`config.mk`:
```
export PLATFORM = ihp-sg13g2
export DESIGN_NAME = hazard_unit
export DESIGN_NICKNAME = d
export VERILOG_FILES = /design/src/rtl/hazard_unit_pkg.sv /design/src/rtl/hazard_unit_sat_counter.sv /design/src/rtl/hazard_unit.sv
export SDC_FILE = /design/constraint.sdc
export NUM_CORES = 1
export LEC_CHECK = 0
export BUFFER_PORTS_ARGS = -buffer_cell sg13g2_buf_1
export CORE_UTILIZATION = 49
export CTS_CLUSTER_DIAMETER = 120
export DETAILED_ROUTE_END_ITERATION = 6
export GPL_TIMING_DRIVEN = 0
export PLACE_DENSITY = 0.78
export SLEW_MARGIN = 5
export SYNTH_ARGS = -nofsm -noshare
export SYNTH_HDL_FRONTEND = slang
export SYNTH_SLANG_ARGS = --single-unit
```
`constraint.sdc`:
```
create_clock -name CLK -period 1.3 [get_ports CLK]
set_input_delay 0.13 -clock CLK [delete_from_list [all_inputs] [get_ports CLK]]
set_output_delay 0.13 -clock CLK [all_outputs]
set_load 0.02 [all_outputs]
```
`src/rtl/hazard_unit_pkg.sv`:
```
// Shared types for the pipeline hazard controller.
// Holds the FSM state encoding, the writeback-source encoding and the JR opcode helper.
// Imported by the hazard unit top and its sub-modules.
package hazard_unit_pkg;

  // Controller FSM states
  typedef enum logic [1:0] {
    RUN    = 2'd0,
    DWAIT  = 2'd1,
    HALTED = 2'd2
  } hazard_state_t;

  // Writeback source select carried down the pipe with each instruction
  typedef enum logic [1:0] {
    RS_ALU  = 2'd0,
    RS_NPC  = 2'd1,
    RS_LUI  = 2'd2,
    RS_DMEM = 2'd3
  } regsrc_t;

  // Opcode the decoder presents for JR (R-type funct remapped onto the opcode field)
  localparam logic [5:0] OP_JR = 6'h3e;

  // True when the decode-stage opcode is a register jump
  function automatic logic is_jr(input logic [5:0] op);
    return op == OP_JR;
  endfunction

endpackage

```
`src/rtl/hazard_unit_sat_counter.sv`:
```
// Saturating up-counter with synchronous clear.
// Latency: count visible one cycle after inc; clear wins over inc.
// No backpressure: holds at all-ones once saturated.
module hazard_unit_sat_counter #(
  parameter int W = 32
) (
  input  logic         CLK,
  input  logic         nRST,
  input  logic         clr,
  input  logic         inc,
  output logic [W-1:0] cnt
);

  // Count up until all-ones, then hold; clear takes priority
  always_ff @(posedge CLK or negedge nRST) begin
    if (!nRST) begin
      cnt <= '0;
    end else if (clr) begin
      cnt <= '0;
    end else if (inc && (cnt != '1)) begin
      cnt <= cnt + W'(1);
    end
  end

endmodule

```
`src/rtl/hazard_unit.sv`:
```
// Stall/flush controller for the 5-stage pipeline (load-use, JR, dmem wait, imem miss, redirects, halt).
// Latency: enables/flushes are combinational from state+inputs; FSM, watchdog and counters update next edge.
// Backpressure: dmem miss freezes PC..EX/ME and bubbles WB; imem miss stalls PC and bubbles decode.
module hazard_unit
  import hazard_unit_pkg::*;
#(
  parameter int DWAIT_MAX = 256,
  parameter int CNT_W     = 32
) (
  input  logic             CLK,
  input  logic             nRST,
  input  logic [5:0]       opcode_de,
  input  logic [4:0]       rs_de,
  input  logic [4:0]       rt_de,
  input  logic             uses_rt_de,
  input  logic [4:0]       regDst_ex,
  input  logic             regWr_ex,
  input  logic [1:0]       regSrc_ex,
  input  logic             dmemREN_me,
  input  logic             dmemWEN_me,
  input  logic             dhit,
  input  logic             ihit,
  input  logic             branch_tkn_ex,
  input  logic             jump_de,
  input  logic             halt_wb,
  output logic             pc_en,
  output logic             en_fd,
  output logic             en_de,
  output logic             en_em,
  output logic             en_mw,
  output logic             flush_fd,
  output logic             flush_de,
  output logic             flush_em,
  output logic             flush_mw,
  output logic             halted,
  output logic             mem_timeout,
  output logic [CNT_W-1:0] stall_cnt,
  output logic [CNT_W-1:0] flush_cnt
);

  localparam logic [1:0] S_RUN    = 2'(RUN);
  localparam logic [1:0] S_DWAIT  = 2'(DWAIT);
  localparam logic [1:0] S_HALTED = 2'(HALTED);

  // Wait counter only needs to reach DWAIT_MAX-1; it saturates there for power-of-two limits
  localparam int WAIT_W = (DWAIT_MAX > 2) ? $clog2(DWAIT_MAX) : 1;
  localparam logic [WAIT_W-1:0] WAIT_LAST = WAIT_W'(DWAIT_MAX - 1);

  logic [1:0]        state;
  logic [1:0]        state_nxt;
  logic              mem_busy;
  logic              ld_in_ex;
  logic              rs_hit;
  logic              rt_hit;
  logic              jr_ld;
  logic              load_use;
  logic [WAIT_W-1:0] wait_cnt;
  logic              wait_inc;
  logic              wait_clr;
  logic              timeout_hit;
  logic              stall_inc;
  logic              flush_inc;

  // Hazard detection terms
  always_comb begin
    mem_busy = (dmemREN_me | dmemWEN_me) & ~dhit;
    // A load in EX whose data only exists after ME; $0 never creates a dependency
    ld_in_ex = regWr_ex && (regSrc_ex == RS_DMEM) && (regDst_ex != 5'd0);
    rs_hit   = ld_in_ex && (regDst_ex == rs_de);
    rt_hit   = ld_in_ex && uses_rt_de && (regDst_ex == rt_de);
    // JR resolves in decode so it needs its target register now; covered by the rs match
    jr_ld    = ld_in_ex && is_jr(opcode_de) && (regDst_ex == rs_de);
    load_use = rs_hit | rt_hit | jr_ld;
  end

  // Prioritised enable/flush generation; reset forces a free-running pipe
  always_comb begin
    pc_en    = 1'b1;
    en_fd    = 1'b1;
    en_de    = 1'b1;
    en_em    = 1'b1;
    en_mw    = 1'b1;
    flush_fd = 1'b0;
    flush_de = 1'b0;
    flush_em = 1'b0;
    flush_mw = 1'b0;
    if (!nRST) begin
      pc_en = 1'b1;
    end else if (state == S_HALTED) begin
      pc_en = 1'b0;
      en_fd = 1'b0;
      en_de = 1'b0;
      en_em = 1'b0;
      en_mw = 1'b0;
    end else if (mem_busy) begin
      // Hold everything up to ME; WB gets a bubble so the stalled access is not retired twice
      pc_en    = 1'b0;
      en_fd    = 1'b0;
      en_de    = 1'b0;
      en_em    = 1'b0;
      flush_mw = 1'b1;
    end else if (branch_tkn_ex) begin
      // Squashing DE also removes any load-use consumer, so no stall is needed
      flush_fd = 1'b1;
      flush_de = 1'b1;
    end else if (load_use) begin
      // One bubble into EX; the load then forwards from ME
      pc_en    = 1'b0;
      en_fd    = 1'b0;
      flush_de = 1'b1;
    end else if (jump_de) begin
      flush_fd = 1'b1;
    end else if (!ihit) begin
      pc_en    = 1'b0;
      flush_fd = 1'b1;
    end
  end

  // Next-state logic: halt wins, DWAIT exits only on a dcache hit
  always_comb begin
    state_nxt = state;
    case (state)
      S_RUN: begin
        if (halt_wb) begin
          state_nxt = S_HALTED;
        end else if (mem_busy) begin
          state_nxt = S_DWAIT;
        end
      end
      S_DWAIT: begin
        if (halt_wb) begin
          state_nxt = S_HALTED;
        end else if (dhit) begin
          state_nxt = S_RUN;
        end
      end
      S_HALTED: state_nxt = S_HALTED;
      default:  state_nxt = S_RUN;
    endcase
  end

  // Counter controls and watchdog condition
  always_comb begin
    wait_inc    = (state == S_DWAIT);
    wait_clr    = (state_nxt != S_DWAIT);
    timeout_hit = (state == S_DWAIT) && !dhit && (wait_cnt >= WAIT_LAST);
    stall_inc   = (state != S_HALTED) && !pc_en;
    flush_inc   = (state != S_HALTED) && flush_fd;
  end

  // FSM state and sticky watchdog flag
  always_ff @(posedge CLK or negedge nRST) begin
    if (!nRST) begin
      state       <= S_RUN;
      mem_timeout <= 1'b0;
    end else begin
      state <= state_nxt;
      if (timeout_hit) begin
        mem_timeout <= 1'b1;
      end
    end
  end

  assign halted = (state == S_HALTED);

  hazard_unit_sat_counter #(.W(WAIT_W)) u_wait_cnt (
    .CLK  (CLK),
    .nRST (nRST),
    .clr  (wait_clr),
    .inc  (wait_inc),
    .cnt  (wait_cnt)
  );

  hazard_unit_sat_counter #(.W(CNT_W)) u_stall_cnt (
    .CLK  (CLK),
    .nRST (nRST),
    .clr  (1'b0),
    .inc  (stall_inc),
    .cnt  (stall_cnt)
  );

  hazard_unit_sat_counter #(.W(CNT_W)) u_flush_cnt (
    .CLK  (CLK),
    .nRST (nRST),
    .clr  (1'b0),
    .inc  (flush_inc),
    .cnt  (flush_cnt)
  );

endmodule

```
==> results of run 1 <==
## synthesized netlist by cell type (2+ instances only)
library cell / instances
sg13g2_dfrbpq_1: 75
sg13g2_xnor2_1: 42
sg13g2_nor2_1: 31
sg13g2_xor2_1: 31
sg13g2_nand4_1: 27
sg13g2_nand3_1: 26
sg13g2_inv_1: 24
sg13g2_nand2_1: 18
sg13g2_nor3_1: 14
sg13g2_and2_1: 12
sg13g2_and4_1: 12
sg13g2_buf_2: 12
sg13g2_o21ai_1: 11
sg13g2_and3_1: 9
sg13g2_a21oi_1: 7
sg13g2_buf_1: 7
sg13g2_nand2b_1: 5
sg13g2_buf_4: 4
sg13g2_nand3b_1: 4
sg13g2_nor3_2: 4
sg13g2_a21o_1: 3
sg13g2_a221oi_1: 3
sg13g2_mux2_1: 3
sg13g2_nor2b_1: 3
sg13g2_nor4_1: 3
sg13g2_or2_1: 2
## sequential cells by signal (all words and copies together), names as in the netlist
name / count
u_flush_cnt.cnt: 32
state: 2
u_wait_cnt.cnt: 8
u_stall_cnt.cnt: 32
mem_timeout: 1
## worst reg2reg max path, delay by kind of cell, from the launching register on
| kind | cells | stage delay, ns |
|---|---|---|
| DFF | 1 | 0.21 |
| xor gates and xnor gates | 1 | 0.09 |
| buffers and inverters | 5 | 0.52 |
| and+or+nand+nor | 5 | 0.61 |
## where the power goes
| part | total, W | switching, W | internal, W |
|---|---|---|---|
| logic | 0.000392 | 0.000251 | 0.000141 |
| registers | 0.00325 | 0.0000426 | 0.00321 |
| clock network | 0.00170 | 0.000671 | 0.00102 |
| total | 0.00534 | 0.000964 | 0.00437 |
## metal layers
| layer | track usage [%] | vias up |
|---|---|---|
| Metal5 | 0 | - |
| Metal4 | 0.416 | 2 |
| Metal3 | 13.7 | 210 |
| Metal2 | 27.0 | 1962 |
| Metal1 | - | 1981 |
## layout make-up
class,count,area (sq um)
clock inverters,5,27.2
multi-input cells,276,3260
inverters,24,156
repair buffers,257,2650
tie cells,1,7.26
fillers,580,3440
plain buffers,18,312
clock buffers,27,464
flip-flops and latches,75,3750
## kinds of logic after synthesis
group / count (synthesis)
xor+xnor: 73
compound gates: 25
simple gates: 175
buf+inv: 47
mux: 3
other cells: 1
flops: 75
## worst paths after layout
check | from | to | slack [ns] | depth (start not counted)
min in group CLK | dhit | mem_timeout | 0.06 | 3
max | u_flush_cnt.cnt[12] | u_flush_cnt.cnt[15] | -0.26 | 11
min | nRST | u_wait_cnt.cnt[7] | 0.05 | 1
max in group asynchronous | nRST | u_flush_cnt.cnt[1] | 0.43 | 4
max reg2reg | u_flush_cnt.cnt[12] | u_flush_cnt.cnt[15] | -0.26 | 11
min reg2reg | mem_timeout | mem_timeout | 0.29 | 1
## stage by stage
step                util (%)  setup TNS, ns  area, sq um
floorplan                  -         -0.138         7170
global placement        56.2        -186.19         7910
detailed placement      57.6         -50.50         8100
CTS                     69.9          -3.10         9830
global route            75.6         -15.66        10600
finish                  75.6          -9.46        10600
## repair_timing
action | in CTS | in global routing
hold buffers | 1 | 0
endpoints found under the setup margin | 71 | 71
gates resized for setup | 98 | 71
pin swaps | 43 | 58
setup buffers | 100 | 50
hold endpoints to repair | 1 | 0
==> results.txt, run 1 <==
The flow ran to the end, but the final reports show violations. The final reports fail on max-fanout violations, negative setup slack. Count of boundary I/O pins: 109. The tools report the total global routing track utilization as 9.87%. The smallest clock period supported by the final layout is computed as 1.56 ns.

The count of endpoints failing setup in the final report was 68. TritonCTS built the clock tree. Summed over its instances, the top area cell type makes up 51.6% of the synthesized netlist area. The portion of the clock cycle consumed by the worst path in the final layout came out at 120%. At the worst endpoint, the required time is 1.51 ns. After Yosys synthesis, and, or, nand and nor cells account for 24.2% of the synthesized area. Clock tree synthesis found a total of 75 sinks.

The later-pin clock latency in the skew report is 0.33 ns, and the maximum single-stage delay on the critical path is 0.21 ns. The number of max-fanout violations in the final report was 1. The power per cell area is 502 nW/um^2. On the critical path the largest part of the delay comes from simple AND/OR/NAND/NOR gates. The initial utilization of the core area, before any placement, comes to 50.6%.

The number of warnings reported in the yosys synthesis log is 1. Summed over all nets, wire length on Metal4 after detailed routing comes to 1430 um. The overall power of the completed layout is 0.00534 W, and the data arrival at the endpoint of the critical path is 1.77 ns. In this run the mean area of a mapped cell was 17.8 sq um. After synthesis the netlist holds a flip-flop and latch count of 75. Among all flip-flop cells after synthesis, the most frequent one is sg13g2_dfrbpq_1.

Wires add up to 19,400 um. The tools report the category of the worst setup path launch point as a register. Buffers placed on the I/O ports in this run total 101. Derived from the worst setup path, the maximum achievable clock frequency is 641 MHz. The logs give 7600 um for the routed wire length on Metal3 and 0.0542 ns for the worst slack on hold paths.

The tool flagged a number of max-cap violations equal to 0. The run gives 10,400 um as the length of routed wiring on Metal2. Of all nets on the critical path, the largest fanout is 5. The worst setup path is captured at a register. The standby leakage power was 310 nW. Headroom to the max-slew limit came out at 87.2%. The run gives 11,200 um as the sum of net half-perimeters after detailed placement. The tools report the residual overflow from global routing as 0.

The logs give 2 for the maximum clock insertion buffer count and 0.00589 ns for the setup clock skew after layout. The H-tree was split into 4 levels. Leaving out fill and tap cells, the most frequent cell in the layout is sg13g2_buf_1. Clock tree synthesis inserted a total of 17 buffers. The DRC violation count after routing is 0. Well tap count: 0. The number of antenna diodes in the final layout is 0. Standard-cell row count: 31. Setup repair after global routing could not meet its margin everywhere.

Post-placement setup slack: -0.937 ns. The final layout contains 704 nets. The multiplexer area fraction after synthesis is 0.764%.

Traced cell by cell, the critical path runs through nand4_1, nor4_2, buf_2, buf_2, nand2_2, nand3_1, buf_8, buf_1, buf_1, nor2_2, xnor2_1. After detailed routing, the number of vias per cell comes to 6.08. IR analysis of the VDD net gives a maximum drop of 8.56 mV. Relative to the synthesized area, the layout overhead comes to 49.2%.

Uppermost metal layer occupied by signal nets: Metal5. The share of the Yosys chip area taken by registers is 51.6%. The final hold violation count was 0; the actual slew at the worst max-slew pin was 0.320 ns. The routed layout has 4,155 vias. By area, the combinational part of the netlist is dominated by simple AND/OR/NAND/NOR gates. By startpoint and endpoint, the worst setup path is classified as register to register. For this block, the initial DRC count from the detailed router was 325. The area of the mapped netlist is 7120 sq um, and the core outline area is 14,100 sq um. The overall die height came out at 156 um.

From left edge to right edge, the die measures 156 um. The first global-routing pass estimated 27,100 um of wire. The tree is rooted in a sg13g2_buf_4. Summing the areas of all xor and xnor instances in the mapped netlist gives 14.9% of the synthesized area. The maximum number of pins on one net before global-route repair was 17; the post-synth net total was 433.

The area of the die is 24,200 sq um, and the cell count after placement is 526. The final weighted congestion in routability-driven placement was 0.514; the worst setup margin was -0.260 ns. sg13g2_dfrbpq_1 takes more of the synthesized area than any other cell. The buffers plus inverters on the worst setup path is 5.

For the total iterations of the first detailed-routing run, the log shows 5. The run gives 0 as the number of antenna violations at the first check in global routing. After clock tree synthesis, the clock-pin slew on the worst setup and hold paths is 0.03 ns. Once detail routing completed, the nets flagged for antenna violations numbered 0.

After technology mapping, the gate count stands at 399. Ranked by total cell area, the synthesized netlist is headed by sg13g2_dfrbpq_1 52%, sg13g2_xnor2_1 8.6%, sg13g2_xor2_1 6.3%. The total count of max-transition violations in the final report is 0, and the ratio of cells with drive above 1 in the final layout is 24.3%.

The top cell types in the final layout, fill and taps aside, are 217 x sg13g2_buf_1, 47 x sg13g2_buf_8, 42 x sg13g2_xnor2_1. After detailed routing, the average wire length per cell comes to 28.4 um. After synthesis, the netlist uses 33 different library cells. The worst hold-check path type was primary input to asynchronous set/reset pin. Excluding fillers, the count of instances in the completed layout stands at 683. The slowest stage of the critical path belongs to the cell sg13g2_dfrbpq_1. Summing the areas of all compound-gate instances in the mapped netlist gives 3.59% of the synthesized area. For the via count of the first global-routing pass, the log shows 3,871.
No activity file was read; power rests on OpenSTA's default activity.
==> run 2: changes to the inputs <==
--- a/config.mk
+++ b/config.mk
@@ -11,6 +11,7 @@
 export DETAILED_ROUTE_END_ITERATION = 6
 export GPL_TIMING_DRIVEN = 0
 export PLACE_DENSITY = 0.78
+export RECOVER_POWER = 100
 export SLEW_MARGIN = 5
 export SYNTH_ARGS = -nofsm -noshare
 export SYNTH_HDL_FRONTEND = slang
==> run 2 against run 1 <==
The flow still finishes with violations (max-fanout violations, negative setup slack). Sequential share of layout area about the same. Count of clock-buffer cells in the layout unchanged. Total power about the same. Highest routed layer unchanged. Critical path type unchanged. Core utilization about the same. Cell area about the same. Hold slack about the same. Fmax about the same. Via count decreased by 0.31%. Critical path depth unchanged.
==> results.txt, run 2 (synthesis results as in run 1) <==
The run finished, with violations left. The checks that failed: max-fanout violations, negative setup slack. Data arrival at the endpoint of the critical path: 1.77 ns (about the same).

The signal on the critical path passes through nand4_1, nor4_2, buf_2, buf_2, nand2_2, nand3_1, buf_8, buf_1, buf_1, nor2_2, xnor2_1. The ratio of cells with drive above 1 in the final layout is 24.0% (-0.29 points), and the maximum clock insertion buffer count is 2 (unchanged). The run gives 75 (unchanged) as the number of sinks on the clock net. In the final layout, the registers with the most flip-flops are u_flush_cnt.cnt: 32 flops, u_stall_cnt.cnt: 32 flops, u_wait_cnt.cnt: 8 flops. The core outline area was 14,100 sq um (unchanged).

H-tree depth: 4 (unchanged). The DRC violation count after routing was 0 (unchanged). The overall die height was 156 um (unchanged); the final layout net count was 704 (unchanged).

For the setup clock skew after layout, the log shows 0.00590 ns (+0.00000319 ns). For the standby leakage power, the log shows 310 nW (about the same). The run gives 3,871 (unchanged) as the via count of the first global-routing pass. The number of max-capacitance violations reported was 0 (unchanged). The number of CTS-inserted buffers is 17 (unchanged). Starting utilization of the core area: 50.6% (unchanged). The global-route wire length before repair is 27,100 um (unchanged). Kind of capture point of the worst setup path: a register. The portion of the clock cycle consumed by the worst path in the final layout came out at 120% (about the same). The tools report the later-pin clock latency in the skew report as 0.33 ns (about the same).

The maximum number of pins on one net before global-route repair is 17 (unchanged). TritonCTS built the clock tree. The run gives 9.87% (unchanged) as the total global routing track utilization. Leaving out fill and tap cells, the most frequent cells in the layout are 217 x sg13g2_buf_1, 47 x sg13g2_buf_8, 42 x sg13g2_xnor2_1. The total of buffers placed on input and output ports is 101 (unchanged), and the count of endpoints failing setup in the final report is 70 (+2.9%). The critical setup path kind is register to register.

The worst hold-check path type is primary input to asynchronous set/reset pin. Total count of max-transition violations in the final report: 0 (unchanged). The actual slew at the worst max-slew pin was 0.320 ns (-0.0000465 ns); the worst supply voltage drop on vdd was 8.56 mV (unchanged). The power per cell area is 502 nW/um^2 (about the same), and the standard-cell row count is 31 (unchanged). The post-route antenna net violation count is 0 (unchanged). The final hold violation count came out at 0 (unchanged).

For the count of boundary I/O pins, the log shows 109 (unchanged). The minimum clock period after layout is 1.56 ns (-0.000388 ns). The clock slew seen by the registers of the worst setup and hold paths is 0.03 ns (about the same). The tools report the cell at the root of the clock tree as sg13g2_buf_4. The die outline width came out at 156 um (unchanged). The number of antenna diodes is 0 (unchanged), and the signed area change from the synthesized netlist to the final layout is 49.1% (about the same).

The number of max-fanout violations in the final report was 1 (unchanged). Number of antenna violations at the first check in global routing: 0 (unchanged). The tools report the required time of the critical path as 1.51 ns (about the same). The run gives 0 (unchanged) as the well tap count. The average detailed-routed wire length per instance was 28.4 um (about the same); the residual overflow from global routing was 0 (unchanged).

The tools report the category of the worst setup path launch point as a register. The maximum single-stage delay on the critical path works out to 0.21 ns (about the same). The total routed wirelength was 19,400 um (about the same); the worst setup margin was -0.259 ns (+0.000388 ns). The library cell used most frequently in the layout, excluding fill and tap cells, is sg13g2_buf_1.

For the utilization of the core after routing, the log shows 75.5% (about the same). The tools report the post-placement setup slack as -0.937 ns (unchanged). The run gives 11,200 um (unchanged) as the sum of net half-perimeters after detailed placement.

The tools report the total negative slack for setup checks as -10.25 ns (-0.792 ns). The area of the die came out at 24,200 sq um (unchanged). Setup repair after global routing could not meet its margin everywhere.

The tools report the starting DRC count in detailed routing as 323 (-0.62%). The run gives 641 MHz (about the same) as the maximum clock rate. The largest individual stage delay along the critical path comes from the cell sg13g2_dfrbpq_1. The tools report the final weighted congestion in routability-driven placement as 0.514 (unchanged). The via count normalized by instance count is 6.06 (-0.31%), and the maximum fanout encountered on the critical timing path is 5 (unchanged). The via total after detailed routing is 4,142 (-0.31%), and the worst-case headroom to the max-slew limit is 87.2% (about the same).

The overall power of the completed layout was 0.00534 W (about the same). For the total iterations of the first detailed-routing run, the log shows 5 (unchanged).
[run 2: cell count changes in the layout (fill, tap and decap cells not counted)]
cell,change
sg13g2_dfrbpq_1,+2
sg13g2_dfrbpq_2,-2
[run 2: repair_timing]
action	4_1_cts	5_1_grt
endpoints found under the setup margin	71	71
setup buffers	100	50
gates resized for setup	98	71
endpoints found under the hold margin	1	0
pin swaps	43	58
hold buffers	1	0
[run 2: per-layer routing]
layer,wire length (um),GRT usage (%),share of wire (%)
Metal2,10400,27.0,54
Metal4,1400,0.416,7.2
Metal5,13,0,0.067
Metal3,7590,13.7,39
[run 2: critical path: cells and delay by family, from the launching register on]
family                 cells  cell delay, ns
flip-flops                 1            0.21
buffers and inverters      5            0.52
AND/OR/NAND/NOR            5            0.61
XOR/XNOR                   1            0.09
[run 2: report_power, final]
| group | switching [W] | total, W | internal (W) |
|---|---|---|---|
| registers | 0.0000426 | 0.00325 | 0.00321 |
| clock network | 0.000671 | 0.00170 | 0.00102 |
| logic | 0.000251 | 0.000392 | 0.000141 |
[run 2: metrics by stage]
| stage | cell area (sq um) | hold WS (ns) | cells |
|---|---|---|---|
| after floorplan | 7170 | 0.227 | 399 |
| after global placement | 7910 | 0.276 | 500 |
| after detailed placement | 8100 | 0.280 | 526 |
| after CTS | 9830 | 0.0501 | 650 |
| after global routing | 10600 | 0.0529 | 683 |
| final | 10600 | 0.0542 | 683 |
[run 2: worst paths after layout]
check	startpoint	endpoint	slack, ns	depth (start not counted)
setup / recovery	u_flush_cnt.cnt[12]	u_flush_cnt.cnt[15]	-0.26	11
hold / removal	nRST	u_wait_cnt.cnt[7]	0.05	1
setup reg to reg	u_flush_cnt.cnt[12]	u_flush_cnt.cnt[15]	-0.26	11
hold reg to reg	mem_timeout	mem_timeout	0.29	1
max in group asynchronous	nRST	u_flush_cnt.cnt[1]	0.43	4
min in group CLK	dhit	mem_timeout	0.06	3
[run 2: area by class of cell]
cell class,instances,area (sq um)
clock buffers,27,464
multi-input cells,276,3260
fillers,581,3440
clock inverters,5,27.2
flip-flops and latches,75,3740
tie cells,1,7.26
plain buffers,18,312
inverters,24,156
repair buffers,257,2650
==> run 3: changes to the inputs <==
--- a/config.mk
+++ b/config.mk
@@ -6,13 +6,14 @@
 export NUM_CORES = 1
 export LEC_CHECK = 0
 export BUFFER_PORTS_ARGS = -buffer_cell sg13g2_buf_1
-export CORE_UTILIZATION = 49
+export CORE_UTILIZATION = 50
 export CTS_CLUSTER_DIAMETER = 120
 export DETAILED_ROUTE_END_ITERATION = 6
 export GPL_TIMING_DRIVEN = 0
-export PLACE_DENSITY = 0.78
+export PLACE_DENSITY = 0.79
 export RECOVER_POWER = 100
 export SLEW_MARGIN = 5
 export SYNTH_ARGS = -nofsm -noshare
 export SYNTH_HDL_FRONTEND = slang
+export SYNTH_HIERARCHICAL = 1
 export SYNTH_SLANG_ARGS = --single-unit
==> run 3 against run 2 <==
The flow still finishes with violations (max-fanout violations, negative setup slack). Non-clock buffer count is 51 lower. Sequential share of layout area increased by 0.14 points. Total power grew 0.94%. Wire length decreased by 1.2%. Count of clock-buffer cells in the layout down 10. Critical endpoint is now u_flush_cnt/cnt[20].
==> results.txt, run 3 <==
The run gives 0 (unchanged) as the DRC violation count after routing. The residual overflow from global routing came out at 0 (unchanged). The post-placement setup slack is -1.20 ns (-0.262 ns), and the final non-filler cell total is 709 (+3.8%). The tools report the standard-cell row count as 32 (+3.2%). The worst setup path is captured at a register.

Setup repair after global routing could not meet its margin everywhere. The number of max-fanout violations in the final report is 1 (unchanged), and the amount of wire on Metal4 after detailed routing is 1330 um (-5.2%). The via count normalized by instance count was 6.58 (+8.5%); the count of endpoints failing setup in the final report was 61 (-13%). The overall die height was 159 um (+2.5%); the total count of max-transition violations in the final report was 0 (unchanged).

The core outline area was 15,000 sq um (+6.5%); the number of instances on the worst hold path was 4. Of all cell types, the one taking the most synthesized area is sg13g2_dfrbpq_1. The run gives 352 nW (+13%) as the standby leakage power. Starting DRC count in detailed routing: 337 (+4.3%). The actual slew at the worst max-slew pin is 0.263 ns (-0.0571 ns).

The length of routed wiring on Metal2 is 10,700 um (+3.3%), and the required time of the critical path is 1.52 ns (about the same). The via total after detailed routing is 4,664 (+13%). The via count of the first global-routing pass is 4,138 (+6.9%).

Clock slew seen by the registers of the worst setup and hold paths: 0.03 ns (about the same). The logs give 51.6% (+1.0 points) for the starting utilization of the core area and 9.57% (-0.30 points) for the total global routing track utilization. The sink of the worst hold path was mem_timeout.

The most common flop cell mapped by yosys was sg13g2_dfrbpq_1. The number of cell instances on the worst register-to-register path works out to 12 (+1). The number of antenna violations at the first check in global routing was 0 (unchanged); the maximum fanout encountered on the critical timing path was 4 (-1).

The logs give 1.97 ns (+0.20 ns) for the data arrival at the endpoint of the critical path and 571 MHz (-11%) for the maximum clock rate. The count of boundary I/O pins was 109 (unchanged); the register bit total from synthesis was 75 (unchanged). By area the synthesized netlist is led by sg13g2_dfrbpq_1 47%, sg13g2_nor2_1 5.1%, sg13g2_and4_1 4.7%. For the later-pin clock latency in the skew report, the log shows 0.34 ns (about the same).

The commonest cells after synthesis are 75 x sg13g2_dfrbpq_1, 54 x sg13g2_nor2_1, 37 x sg13g2_a21oi_1. Final standard cell area without fillers: 10,500 sq um (-1.1%). The signed area change from the synthesized netlist to the final layout works out to 35.8%. The area of the die is 25,400 sq um (+5.0%), and the well tap count is 0 (unchanged).

The largest registers in the layout are u_flush_cnt/cnt: 32 flops, u_stall_cnt/cnt: 32 flops, u_wait_cnt/cnt: 8 flops. The average detailed-routed wire length per instance came out at 27.0 um (-4.8%). Leaving out fill and tap cells, the most frequent cells in the layout are 170 x sg13g2_buf_1, 51 x sg13g2_dfrbpq_1, 47 x sg13g2_nor2_1.

The total routed wirelength is 19,200 um (-1.2%). The number of warnings reported in the yosys synthesis log is 6 (+5). The post-synthesis cell count was 482 (+21%). Maximum clock insertion buffer count: 2 (unchanged). For the placed standard-cell area, the log shows 8690 sq um (+7.3%). The tools report the maximum number of pins on one net before global-route repair as 17 (unchanged).

In this run the most critical hold path is launched from dhit. The setup path with the least slack is of type register to register. The final layout net count is 740 (+5.1%). TritonCTS built the clock tree.

The checks that failed: max-fanout violations, negative setup slack. The run gives 0 (unchanged) as the final hold violation count. sg13g2_dfrbpq_1 is the most common cell in the netlist.

The top cell type's share of synthesized area came out at 47.5% (-4.1 points). The minimum clock period after layout is 1.75 ns (+0.191 ns). The routed wire length on Metal3 is 7100 um (-6.5%). The run gives -15.31 ns (-5.06 ns) as the total negative slack for setup checks. The number of CTS-inserted buffers is 17 (unchanged), and the ratio of cells with drive above 1 in the final layout is 22.8% (-1.2 points). The tools report the setup clock skew after layout as 0.00420 ns (-0.00170 ns).

The flow ran to the end, but the final reports show violations. Cell at the root of the clock tree: sg13g2_buf_4. Leaving out fill and tap cells, the most frequent cell in the layout is sg13g2_buf_1. The worst hold-check path type is primary input to register. The reg2reg setup slack is -0.45 ns (-0.19 ns), and the worst-case headroom to the max-slew limit is 89.5% (+2.3 points). The run gives 0 (unchanged) as the number of antenna diodes. The area of the mapped netlist was 7740 sq um (+8.6%).

The number of sinks on the clock net came out at 75 (unchanged). The portion of the clock cycle consumed by the worst path in the final layout was 135% (+15 points); the sum of net half-perimeters after detailed placement was 12,800 um (+15%). The startpoint of the worst register-to-register path is state[0]. The total of buffers placed on input and output ports is 101 (unchanged), and the die outline width is 159 um (+2.5%). STA classifies the critical path startpoint as a register. The worst register-to-register path ends at u_flush_cnt/cnt[20].

The synthesized area divided by synthesized cell count is 16.1 sq um (-10%). The power per cell area was 513 nW/um^2 (+2.0%). The worst supply voltage drop on vdd was 8.84 mV (+3.2%). The run gives 4 (-1) as the total iterations of the first detailed-routing run. Number of max-capacitance violations reported: 0 (unchanged). The unique cell type count in the Yosys netlist is 34 (+3.0%), and the final weighted congestion in routability-driven placement is 0.520 (+1.2%). The cell count after placement was 600 (+14%). The global-route wire length before repair came out at 28,300 um (+4.4%). The run gives -0.450 ns (-0.191 ns) as the worst setup margin. The H-tree depth was 4 (unchanged).

The share of synthesized area occupied by flip-flops and latches is 47.5% (-4.1 points). The post-route antenna net violation count is 0 (unchanged).
[run 3: cell count changes after synthesis, sizes merged, moves of 9 or more]
| cell | previous run | this run |
|---|---|---|
| a21oi | 7 | 39 |
| nor2 | 31 | 54 |
| xnor2 | 42 | 20 |
| xor2 | 31 | 9 |
| nor3 | 18 | 37 |
| nor2b | 4 | 18 |
| and4 | 12 | 25 |
| nor4 | 4 | 17 |
| o21ai | 11 | 24 |
| nand4 | 27 | 18 |
[run 3: worst max-delay path, cell delays in order (launching register included)]
cell and delay, ns:
sg13g2_dfrbpq_2 0.19, sg13g2_nand2b_2 0.10, sg13g2_nand2_2 0.05, sg13g2_or2_2 0.16, sg13g2_a21oi_2 0.08, sg13g2_and4_1 0.17
sg13g2_nand4_1 0.15, sg13g2_buf_4 0.13, sg13g2_buf_16 0.08, sg13g2_nor3_2 0.12, sg13g2_buf_2 0.13, sg13g2_nand4_1 0.11
sg13g2_mux2_1 0.15
[run 3: layout make-up]
type	count	area [sq um]
buffer	20	216
clock inverter	5	27.2
multi-input combinational	363	4040
clock buffer	17	392
tie	3	21.8
timing repair buffer	204	1960
fill	658	4470
sequential	75	3720
inverter	22	132
[run 3: cell families (layout without fill, tap and decap cells)]
| logic type | after synthesis | in the layout | share of synthesized area (%) |
|---|---|---|---|
| AND/OR/NAND/NOR | 256 | 256 | 32.0 |
| flip-flops | 75 | 75 | 47.5 |
| AO/OA/AOI/OAI | 68 | 68 | 8.37 |
| buffers and inverters | 43 | 268 | 4.24 |
| XOR/XNOR | 29 | 29 | 5.44 |
| multiplexers | 10 | 10 | 2.35 |
| other | 1 | 3 | 0.0938 |
[run 3: worst max path at each step]
| stage | end | start | depth (start not counted) |
|---|---|---|---|
| 2_1_floorplan | u_stall_cnt/cnt[24] | regDst_ex[3] | 11 |
| 3_3_place_gp | u_flush_cnt/cnt[24] | nRST | 11 |
| 3_5_place_dp | u_flush_cnt/cnt[24] | nRST | 14 |
| 4_1_cts | u_flush_cnt/cnt[29] | state[0] | 11 |
| 5_1_grt | u_flush_cnt/cnt[20] | state[0] | 12 |
| 6_report | u_flush_cnt/cnt[20] | state[0] | 12 |
[run 3: metrics by stage]
stage / hold WS [ns] / util [%] / total power, W
3_3_place_gp: 0.271 / 57.3 / 0.00350
3_5_place_dp: 0.283 / 58.0 / 0.00350
4_1_cts: 0.0528 / 66.1 / 0.00519
2_1_floorplan: 0.199 / - / 0.00337
6_report: 0.0882 / 70.1 / 0.00539
5_1_grt: 0.0879 / 70.1 / 0.00554
[run 3: what timing repair did]
item	4_1_cts	5_1_grt
hold buffers	2	0
endpoints found under the hold margin	2	0
gates resized for setup	58	79
pin swaps	34	46
setup buffers	68	86
setup endpoints to repair	70	74
[run 3: metal layers]
metal   vias up  part of all wire, %  global-route usage (%)
Metal4        0                  6.9                   0.409
Metal3      232                   37                    12.0
Metal2     2213                   56                    28.0
Metal1     2219                    -                       -
Metal5        -                    0                       0
[run 3: power breakdown]
group	total (W)	switching [W]	internal [W]
Combinational	0.000631	0.000303	0.000327
Clock	0.00157	0.000633	0.000939
Sequential	0.00318	0.0000163	0.00317
Total	0.00539	0.000952	0.00443
